## config.mk

```make
export PLATFORM = asap7
export DESIGN_NAME = alu_seq_ctrl_flat
export DESIGN_NICKNAME = d
export VERILOG_FILES = /design/src/rtl/alu_pkg.sv /design/src/rtl/alu_seq_ctrl_if.sv /design/src/rtl/alu_seq_ctrl.sv /design/src/flat_wrapper.sv
export SDC_FILE = /design/constraint.sdc
export NUM_CORES = 1
export LEC_CHECK = 0
export BUFFER_PORTS_ARGS = -buffer_cell BUFx3_ASAP7_75t_R
export CAP_MARGIN = 25
export CORE_MARGIN = 1
export CORE_UTILIZATION = 54
export CORNER = WC
export CTS_BUF_LIST = BUFx16f_ASAP7_75t_R
export CTS_CLUSTER_SIZE = 14
export DETAILED_ROUTE_END_ITERATION = 8
export PLACE_DENSITY = 0.82
export SLEW_MARGIN = 20
export SYNTH_ARGS = -nofsm -noshare
export SYNTH_HDL_FRONTEND = slang
export SYNTH_SLANG_ARGS = --single-unit
```

## constraint.sdc

```tcl
# times in ps, capacitances in fF
create_clock -name clk -period 540 [get_ports clk]
set_input_delay 135 -clock clk [delete_from_list [all_inputs] [get_ports clk]]
set_output_delay 135 -clock clk [all_outputs]
set_load 0.5 [all_outputs]
```

## src/rtl/alu_pkg.sv

```systemverilog
// alu_pkg: alu opcodes and sequencer state encoding shared by the alu and its controller
package alu_pkg;
  localparam logic [3:0] ALU_ADD = 4'b0000;
  localparam logic [3:0] ALU_SUB = 4'b0001;
  localparam logic [3:0] ALU_LT  = 4'b0110;
  typedef enum logic [2:0] {IDLE, M_ADD, M_DEC, D_CMP, D_SUB, D_INC, DONE} state_e;
endpackage

```

## src/rtl/alu_seq_ctrl_if.sv

```systemverilog
// alu_seq_ctrl_if: start/busy/done request bus and result outputs of the sequencer
interface alu_seq_ctrl_if #(parameter int N = 4);
  logic         start;
  logic         mode;
  logic [N-1:0] op_a;
  logic [N-1:0] op_b;
  logic         busy;
  logic         done;
  logic [N-1:0] res;
  logic [N-1:0] rem;
  logic         ovf;
  logic         err;
  modport master (output start, mode, op_a, op_b, input busy, done, res, rem, ovf, err);
  modport slave (input start, mode, op_a, op_b, output busy, done, res, rem, ovf, err);
endinterface

```

## src/rtl/alu_seq_ctrl.sv

```systemverilog
// alu_seq_ctrl: multi-cycle multiply/divide sequencer driving a shared alu
module alu_seq_ctrl
  import alu_pkg::*;
#(parameter int N = 4) (
  input  logic          clk,
  input  logic          rst,
  alu_seq_ctrl_if.slave bus,
  output logic [N-1:0]  alu_a_o,
  output logic [N-1:0]  alu_b_o,
  output logic [3:0]    alu_op_o,
  input  logic [N-1:0]  alu_o_i,
  input  logic          alu_of_i,
  input  logic          alu_zero_i
);
  state_e       state_q, state_d;
  logic [N-1:0] res_q, res_d, rem_q, rem_d, cnt_q, cnt_d, opa_q, opa_d, div_q, div_d;
  logic         ovf_q, ovf_d, err_q, err_d;
  assign bus.busy = state_q != IDLE;
  assign bus.done = state_q == DONE;
  assign bus.res  = res_q;
  assign bus.rem  = rem_q;
  assign bus.ovf  = ovf_q;
  assign bus.err  = err_q;
  // register update; reset aborts any operation in flight
  always_ff @(posedge clk) begin
    if (rst) begin
      state_q <= IDLE;
      res_q   <= '0;
      rem_q   <= '0;
      cnt_q   <= '0;
      opa_q   <= '0;
      div_q   <= '0;
      ovf_q   <= 1'b0;
      err_q   <= 1'b0;
    end else begin
      state_q <= state_d;
      res_q   <= res_d;
      rem_q   <= rem_d;
      cnt_q   <= cnt_d;
      opa_q   <= opa_d;
      div_q   <= div_d;
      ovf_q   <= ovf_d;
      err_q   <= err_d;
    end
  end
  // per-state alu drive and next-state; every arithmetic step goes through the alu
  always_comb begin
    state_d  = state_q;
    res_d    = res_q;
    rem_d    = rem_q;
    cnt_d    = cnt_q;
    opa_d    = opa_q;
    div_d    = div_q;
    ovf_d    = ovf_q;
    err_d    = err_q;
    alu_a_o  = '0;
    alu_b_o  = '0;
    alu_op_o = ALU_ADD;
    case (state_q)
      IDLE: if (bus.start) begin
        opa_d   = bus.op_a;
        cnt_d   = bus.op_b;
        div_d   = bus.op_b;
        res_d   = '0;
        rem_d   = bus.mode && bus.op_b != '0 ? bus.op_a : '0;
        ovf_d   = 1'b0;
        err_d   = bus.mode && bus.op_b == '0;
        state_d = bus.op_b == '0 ? DONE : bus.mode ? D_CMP : M_ADD;
      end
      M_ADD: begin
        alu_a_o = res_q;
        alu_b_o = opa_q;
        res_d   = alu_o_i;
        ovf_d   = ovf_q | alu_of_i;
        state_d = M_DEC;
      end
      M_DEC: begin
        alu_op_o = ALU_SUB;
        alu_a_o  = cnt_q;
        alu_b_o  = N'(1);
        cnt_d    = alu_o_i;
        state_d  = alu_o_i == '0 ? DONE : M_ADD;
      end
      D_CMP: begin
        alu_op_o = ALU_LT;
        alu_a_o  = rem_q;
        alu_b_o  = div_q;
        state_d  = alu_zero_i ? DONE : D_SUB;
      end
      D_SUB: begin
        alu_op_o = ALU_SUB;
        alu_a_o  = rem_q;
        alu_b_o  = div_q;
        rem_d    = alu_o_i;
        state_d  = D_INC;
      end
      D_INC: begin
        alu_a_o = res_q;
        alu_b_o = N'(1);
        res_d   = alu_o_i;
        state_d = D_CMP;
      end
      default: state_d = IDLE;
    endcase
  end
endmodule

```

## src/flat_wrapper.sv

```systemverilog
// flat-port wrapper written by rule: the top's interface ports become plain ports
module alu_seq_ctrl_flat import alu_pkg::*;
#(parameter int N = 4)
  (clk, rst, alu_a_o, alu_b_o, alu_op_o, alu_o_i, alu_of_i, alu_zero_i, bus_start, bus_mode, bus_op_a, bus_op_b, bus_busy, bus_done, bus_res, bus_rem, bus_ovf, bus_err);
  alu_seq_ctrl_if #(.N(N)) bus_i ();
  input  logic clk;
  input  logic rst;
  output logic [N-1:0] alu_a_o;
  output logic [N-1:0] alu_b_o;
  output logic [3:0] alu_op_o;
  input  logic [N-1:0] alu_o_i;
  input  logic alu_of_i;
  input  logic alu_zero_i;
  input wire logic [$bits(bus_i.start)-1:0] bus_start;
  input wire logic [$bits(bus_i.mode)-1:0] bus_mode;
  input wire logic [$bits(bus_i.op_a)-1:0] bus_op_a;
  input wire logic [$bits(bus_i.op_b)-1:0] bus_op_b;
  output wire logic [$bits(bus_i.busy)-1:0] bus_busy;
  output wire logic [$bits(bus_i.done)-1:0] bus_done;
  output wire logic [$bits(bus_i.res)-1:0] bus_res;
  output wire logic [$bits(bus_i.rem)-1:0] bus_rem;
  output wire logic [$bits(bus_i.ovf)-1:0] bus_ovf;
  output wire logic [$bits(bus_i.err)-1:0] bus_err;
  assign bus_i.start = bus_start;
  assign bus_i.mode = bus_mode;
  assign bus_i.op_a = bus_op_a;
  assign bus_i.op_b = bus_op_b;
  assign bus_busy = bus_i.busy;
  assign bus_done = bus_i.done;
  assign bus_res = bus_i.res;
  assign bus_rem = bus_i.rem;
  assign bus_ovf = bus_i.ovf;
  assign bus_err = bus_i.err;
  alu_seq_ctrl #(.N(N)) u_core (.clk(clk), .rst(rst), .bus(bus_i), .alu_a_o(alu_a_o), .alu_b_o(alu_b_o), .alu_op_o(alu_op_o), .alu_o_i(alu_o_i), .alu_of_i(alu_of_i), .alu_zero_i(alu_zero_i));
endmodule
```

## Yosys cells after proc, flatten, opt, wreduce, memory -nomap -nowiden

Cells that the tools add are included.

| word-level totals | value |
|---|---|
| register bits | 25 |
| input bits | 18 |
| logic and storage cells | 54 |

| operators by class | value |
|---|---|
| equality and inequality tests | 7 |
| multiplexer cells | 18 |
| bitwise logic cells | 1 |
| reductions and logical operators | 20 |

Operators with widths:

| cell | number |
|---|---|
| one-hot mux 4 bit (2 select lines) | 3 |
| one-hot mux 4 bit (3 select lines) | 2 |
| one-hot mux 3 bit (6 select lines) | 1 |
| two-way mux 4 bit | 4 |
| AND reduction 2 bit | 5 |
| == test 3 bit, second input constant | 3 |
| two-way mux 3 bit | 3 |
| zero test 4 bit | 2 |
| nonzero test 2 bit | 4 |
| OR reduction 2 bit | 4 |
| == test 3 x 2 -> 1 bit, second input constant | 2 |
| one-hot mux 3 bit (2 select lines) | 1 |
| two-way mux 2 bit | 2 |
| nonzero test 4 bit | 1 |
| == test 3 x 1 -> 1 bit, second input constant | 1 |
| zero test 3 bit | 1 |
| nonzero test 3 bit | 1 |
| logical AND 1 bit | 2 |
| inequality test 2 bit, second input constant | 1 |
| one-hot mux 1 bit (2 select lines) | 1 |
| two-way mux 1 bit | 1 |
| OR 1 bit | 1 |

## Depth between registers and ports, before layout

Gate-level depths: netlist (run 1).

| depth | value |
|---|---|
| depth in word-level cells | 5 |
| gate-level depth with buffers | 6 |

## Worst setup path after synthesis (run 1)

No wires, ideal clock.

| path | value |
|---|---|
| path type | register to output |
| start point | reg u_core.state_q[0] |
| end point | out alu_a_o[2] |
| arrival | 294.5 ps |
| required time | 405.0 ps |
| slack | 110.5 ps |
| cell stages (with the launch flop) | 5 |
| buffers on the path | 2 |
| cell sequence | DFFHQNx1 > BUFx3 > BUFx2 > OA211x2 > AO21x1 |

| between the ends | value |
|---|---|
| cells in the longest elaborated chain, start to end | 3 |

RTL lines:

| what | line | source |
|---|---|---|
| from (decl) | alu_seq_ctrl.sv:15 | `state_e state_q, state_d;` |
| from (signal assigned) | alu_seq_ctrl.sv:36 | `state_q <= state_d;` |
| == test 3 x 2 -> 1 bit, or another cell as far along | alu_seq_ctrl.sv:59 | `case (state_q)` |
| OR reduction 2 bit (no line) | n/a |  |
| one-hot mux 4 bit (3 select lines) * | alu_seq_ctrl.sv:59 |  |
| to (decl) | flat_wrapper.sv:8 | `output logic [N-1:0] alu_a_o;` |

Mark *: on every way between the ends. The rest lies on a longest branch, timed or not.

## Final worst setup path (run 1)

| path | value |
|---|---|
| start point | reg u_core.state_q[1] |
| end point | out alu_a_o[2] |

The elaborated chain is that of the path after synthesis.

==> results of run 1 <==
==> layout by cell type, fill, tap and decap left out, types with 5 or more instances in the layout <==
cell      count
INVx1        22
DFFHQNx1     24
OA211x2      13
OA21x2       17
AOI21x1      10
NAND2x1      15
AO21x1        6
AND3x1        5
BUFx3        40
OR3x1        13
OAI22x1       6
AND2x2        9
==> final cells by class <==
cell class | count | area [sq um] | share of cell area, %
timing repair buffer | 44 | 3.86 | 14.5
tap | 46 | 1.34 | 5.02
multi-input combinational | 115 | 12.2 | 45.6
clock inverter | 1 | 0.0437 | 0.164
clock buffer | 3 | 0.962 | 3.60
inverter | 22 | 0.977 | 3.66
tie | 1 | 0.0437 | 0.164
sequential | 25 | 7.30 | 27.3
==> path summary, 6_finish.rpt <==
path                startpoint           endpoint  slack (ps)  cells after the start
min            u_core.cnt_q[0]    u_core.cnt_q[0]         100                      2
max reg2reg  u_core.state_q[2]  u_core.bus.rem[1]         143                      5
max          u_core.state_q[1]         alu_a_o[2]          13                      5
min reg2reg    u_core.cnt_q[0]    u_core.cnt_q[0]         100                      2
==> timing repair <==
| item | in CTS | in global routing |
|---|---|---|
| gates resized for setup | 0 | 2 |
| endpoints found under the setup margin | 0 | 4 |
| hold endpoints to repair | 0 | 0 |
==> stage by stage <==
step | std cells | hold WS (ps) | instance area (sq um)
CTS | 257 | 99.7 | 26.7
floorplan | 180 | 94.8 | 22.0
detailed placement | 253 | 98.6 | 25.6
global placement | 253 | 98.0 | 25.6
finish | 257 | 99.9 | 26.7
global route | 257 | 103 | 26.7
==> cells in the mapped netlist, types with 2 or more instances <==
cell type  instances
DFFHQNx1          25
INVx1             21
OA21x2            17
NAND2x1           16
OA211x2           13
OR3x1             13
BUFx2             12
AOI21x1           10
AND2x2             9
AO21x1             6
OAI22x1            6
AND3x1             5
AOI22x1            4
AND3x2             3
AO32x1             2
BUFx3              2
BUFx6f             2
OR4x1              2
==> sequential cells by signal, indices dropped and copies added, names as in the netlist <==
name            count
u_core.bus.res      4
u_core.div_q        4
u_core.bus.ovf      1
u_core.opa_q        4
u_core.state_q      3
u_core.bus.err      1
u_core.bus.rem      4
u_core.cnt_q        4
==> power breakdown <==
part           leakage, uW  switching [uW]  internal [uW]
combinational        0.275            29.5           32.8
sequential          0.0685            6.71           54.6
clock               0.0216            15.3           30.4
==> worst max-delay path, delay by kind of cell (launching register included) <==
family                 cells  cell delay, ps
DFF                        1             121
AOI/OAI and AO/OA          2              93
buffers and inverters      2              74
and+or+nand+nor            1              52
==> cells by family after synthesis <==
group	Yosys count	share of synthesized area, %
compound gates	63	33.0
flops	25	33.1
buf+inv	39	11.7
other cells	1	0.198
simple gates	52	22.0
==> metal layers <==
metal | GRT usage (%) | wire length [microns] | vias up
M1 | - | - | 681
M2 | 18.5 | 168 | 932
M3 | 17.7 | 227 | 126
M4 | 2.46 | 52 | 31
M5 | 3.97 | 28 | 0
M6 | 0 | 0 | 0
M7 | 0 | 0 | -
==> flow_summary_export.csv, run 1 <==
group,metric,value,unit
power,finalPower,170,uW
critical_path,end_kind,"output port",
logic_synthesis,yosys_warnings,1,
routing,num_vias,1770,
clocking,cts_root_buffer,"BUFx16f",
final_layout,antennaDiodeCount,0,
critical_path,critPathKind,"flop to output port",
logic_synthesis,syn_area,22.0,sq um
placed_design,dp_hpwl,370,microns
die,core,39.2,sq um
timing,max_freq,1900,MHz
timing,fin_skew,2.01,ps
logic_synthesis,synth_top_area_share,33.1,%
final_layout,layout.nets,230,
final_layout,drive_above_1_share,46.9,%
critical_path,crit_chain,"INVx2 > AND2x2 > OA211x2 > AO21x1 > BUFx3",
logic_synthesis,synth.distinct_cells,30,
outcome,outcome,"complete, no violations",
routing,wl,477,microns
logic_synthesis,yosysSeqAreaShare,33.1,%
timing,setup_ws,13.2,ps
timing,rsz0062_at_grt,"no",
timing,finalHoldViolations,0,
final_layout,fill_cells,211,
power,power_density,6350,nW/um^2
clocking,postCtsSetupRepairBufs,0,
logic_synthesis,syn-num-nets,198,
final_layout,utilization,68.1,%
timing,worstMarginPinSlew,119,ps
logic_synthesis,synth_area_per_cell,0.122,sq um
routing,first_pass_iters,2,
clocking,cts_hold_buf,0,
placed_design,port_buffers,40,
grt,track_usage,8.70,%
critical_path,slowest_delay,121,ps
routing,ant_nets,0,
clocking,clock_latency,51,ps
die,initial_utilization,56.2,%
routing,wl_per_cell,1.86,microns
critical_path,cp_slowest_cell,"DFFHQNx1",
grt,grt_pass1_vias,1725,
logic_synthesis,synth_flop_cell,"DFFHQNx1",
timing,drv_slew,0,
worst_hold_path,worst_hold_path_type,"flop to flop",
die,die_x,8.39,microns
die,die-area,70.4,sq um
flow_run,cap_violations,0,
power,power_leakage,0.365,uW
clocking,clkSlewWorstSetupHoldPaths,16,ps
placed_design,dp_slack,60.5,ps
final_layout,syn2layout_area_growth,21.2,%
logic_synthesis,async_flop_share,0,%
logic_synthesis,synth-seq-cells,25,
routing,viasPerCell,6.89,
logic_synthesis,synthCells,180,
routing,drtIter0Drc,19,
timing,relSlewSlack,62.9,%
logic_synthesis,yosys-top-cells-area,"DFFHQNx1, OA21x2, OA211x2",
clocking,cts_htree_levels,1,
clocking,clockBufferDepth,2,
logic_synthesis,yosysTopAreaCell,"DFFHQNx1",
critical_path,crit_required,405,ps
die,ios,42,
power,ir_drop,2.45,mV
critical_path,cp_max_fo,8,
grt,grt_max_degree,18,
grt,grt_pass1_wl,762,microns
clocking,cts_tree,"built",
timing,finalCritPeriodShare,97.6,%
clocking,clock_sinks,25,
grt,gr-total-overflow,0,
critical_path,arrival,392,ps
clocking,cts_buffers,3,
placed_design,gp_congestion,0.482,
die,die_h,8.39,microns
timing,setup_violations,0,
timing,period_minus_slack,527,ps
die,rows,23,
routing,drc_errors,0,
timing,fin_tns_setup,0,ps
critical_path,start_kind,"flop",
Power figures use the tool's default switching activity.
==> inputs of run 2 (changes only) <==
--- a/config.mk
+++ b/config.mk
@@ -7,13 +7,14 @@
 export LEC_CHECK = 0
 export BUFFER_PORTS_ARGS = -buffer_cell BUFx3_ASAP7_75t_R
 export CAP_MARGIN = 25
+export CORE_ASPECT_RATIO = 2
 export CORE_MARGIN = 1
-export CORE_UTILIZATION = 54
+export CORE_UTILIZATION = 30
 export CORNER = WC
 export CTS_BUF_LIST = BUFx16f_ASAP7_75t_R
 export CTS_CLUSTER_SIZE = 14
 export DETAILED_ROUTE_END_ITERATION = 8
-export PLACE_DENSITY = 0.82
+export PLACE_DENSITY = 0.52
 export SLEW_MARGIN = 20
 export SYNTH_ARGS = -nofsm -noshare
 export SYNTH_HDL_FRONTEND = slang
==> run 2 against run 1 <==
Compared with the run above: fmax increased by 0.53%; routed wire length increased by 13%; combinational power increased by 2%; via count decreased by 4.6%; sequential power decreased by 3%; final cell count increased by 16%; largest cell class unchanged.
==> flow_summary_export.csv, run 2 (synthesis gave the netlist of run 1 again) <==
group,metric,value,unit
outcome,outcome,"complete, no violations",
final_layout,antennaDiodeCount,0,
die,ios,42,
critical_path,reg2reg_depth,5,
critical_path,crit_chain,"BUFx2 > NAND2x1 > OA211x2 > AO21x1 > BUFx3",
final_layout,syn2layout_area_growth,27.5,%
critical_path,end_kind,"output port",
critical_path,crit_path_end,"alu_a_o[1]",
critical_path,reg2reg_from,"u_core.state_q[2]",
critical_path,startpoint,"u_core.state_q[0]",
placed_design,port_buffers,40,
timing,rsz0062_at_grt,"no",
flow_run,cap_violations,0,
routing,ant_nets,0,
power,ir_drop,1.69,mV
clocking,cts_hold_buf,0,
final_layout,final_common_cell,"BUFx3",
final_layout,drive_above_1_share,46.4,%
clocking,clock_sinks,25,
final_layout,multi_input_area,12.1,sq um
final_layout,fill_cells,389,
grt,grt_pass1_wl,856,microns
timing,max_freq,1910,MHz
timing,drv_slew,0,
routing,drtIter0Drc,41,
routing,wl_per_cell,1.80,microns
timing,worstMarginPinSlew,133,ps
power,power_leakage,0.370,uW
final_layout,mostFrequentLayoutCells,"BUFx3, DFFHQNx1, INVx1, OA21x2, NAND2x1",
timing,setup_ws,15.9,ps
routing,wl,537,microns
clocking,cts_htree_levels,1,
final_layout,seqCellArea,7.29,sq um
die,die-area,114,sq um
grt,grt_max_degree,18,
timing,finalCritPeriodShare,97.0,%
critical_path,critPathKind,"flop to output port",
routing,viasPerCell,5.65,
timing,period_minus_slack,524,ps
routing,drc_errors,0,
clocking,clkSlewWorstSetupHoldPaths,17,ps
placed_design,gp_congestion,0.520,
routing,wl_m2,189,microns
grt,gr-total-overflow,0,
die,rows,44,
critical_path,ff2ff_setup_slack,168,ps
critical_path,crit_required,405,ps
power,finalPower,180,uW
timing,fin_skew,1.68,ps
critical_path,slowest_delay,112,ps
clocking,clock_latency,52,ps
clocking,cts_buffers,3,
timing,finalHoldViolations,0,
clocking,postCtsSetupRepairBufs,0,
placed_design,dp_hpwl,420,microns
critical_path,r2r-end,"u_core.bus.rem[0]",
critical_path,arrival,389,ps
die,core,71.2,sq um
timing,relSlewSlack,58.3,%
routing,m3_length,297,microns
routing,first_pass_iters,4,
clocking,cts_root_buffer,"BUFx16f",
die,initial_utilization,31.0,%
routing,num_vias,1689,
power,power_density,6410,nW/um^2
worst_hold_path,worst_hold_path_type,"flop to flop",
routing,dr_wl_m4,30,microns
critical_path,cp_slowest_cell,"DFFHQNx1",
timing,fin_tns_setup,0,ps
placed_design,dp_slack,74.9,ps
die,die_h,14.1,microns
grt,track_usage,6.18,%
clocking,cts.repair.resized,0,
final_layout,layout.nets,230,
die,die_x,8.06,microns
grt,grt_pass1_vias,1685,
clocking,clockBufferDepth,2,
critical_path,start_kind,"flop",
critical_path,cp_max_fo,12,
timing,setup_violations,0,
clocking,cts_tree,"built",
-- run 2: cell types whose count changed in the layout (fill, tap and decap cells not counted), sizes merged --
cell and change:
BUF +1, INV -1
-- run 2: worst max-delay path, delay by kind of cell, from the launching register on --
| kind | cells | cell delay [ps] |
|---|---|---|
| buf+inv | 2 | 108 |
| simple gates | 1 | 22 |
| compound gates | 2 | 91 |
| flops | 1 | 112 |
-- run 2: cell type report --
cell class / count / area share (%)
tie cells: 1 / 0.156
clock buffers: 4 / 4.56
inverters: 22 / 3.48
repair buffers: 44 / 13.6
multi-input cells: 115 / 43.2
flip-flops and latches: 25 / 25.9
well taps: 88 / 9.13
-- run 2: worst min-delay path by stage --
stage                         start              end  slack, ps  cells after the start
floorplan           u_core.cnt_q[0]  u_core.cnt_q[0]         95                      2
global placement    u_core.cnt_q[2]  u_core.cnt_q[2]         99                      2
detailed placement  u_core.cnt_q[2]  u_core.cnt_q[2]         98                      2
CTS                 u_core.cnt_q[2]  u_core.cnt_q[2]        100                      2
global route        u_core.cnt_q[2]  u_core.cnt_q[2]        104                      2
finish              u_core.cnt_q[3]  u_core.cnt_q[3]        100                      2
-- run 2: through the flow --
stage                     utilization (%)  instances  instance area [sq um]  hold WS (ps)
after global routing                 39.5        299                   28.1           104
after CTS                            39.5        299                   28.1          99.7
final                                39.5        299                   28.1           100
after floorplan                         -        180                   22.0          94.8
after global placement               37.7        295                   26.8          98.8
after detailed placement             37.7        295                   26.8          98.3
-- run 2: routing by layer --
metal,GRT usage (%),share of wire (%),vias to the layer above
M1,-,-,681
M4,1.48,5.6,22
M3,14.1,55,71
M2,11.4,35,915
M5,2.82,3.9,0
M7,0,0,-
M6,0,0,0
-- run 2: power by group --
part	switching (uW)	internal (uW)
registers	5.24	54.5
logic	30.7	32.5
clock network	16.9	39.9
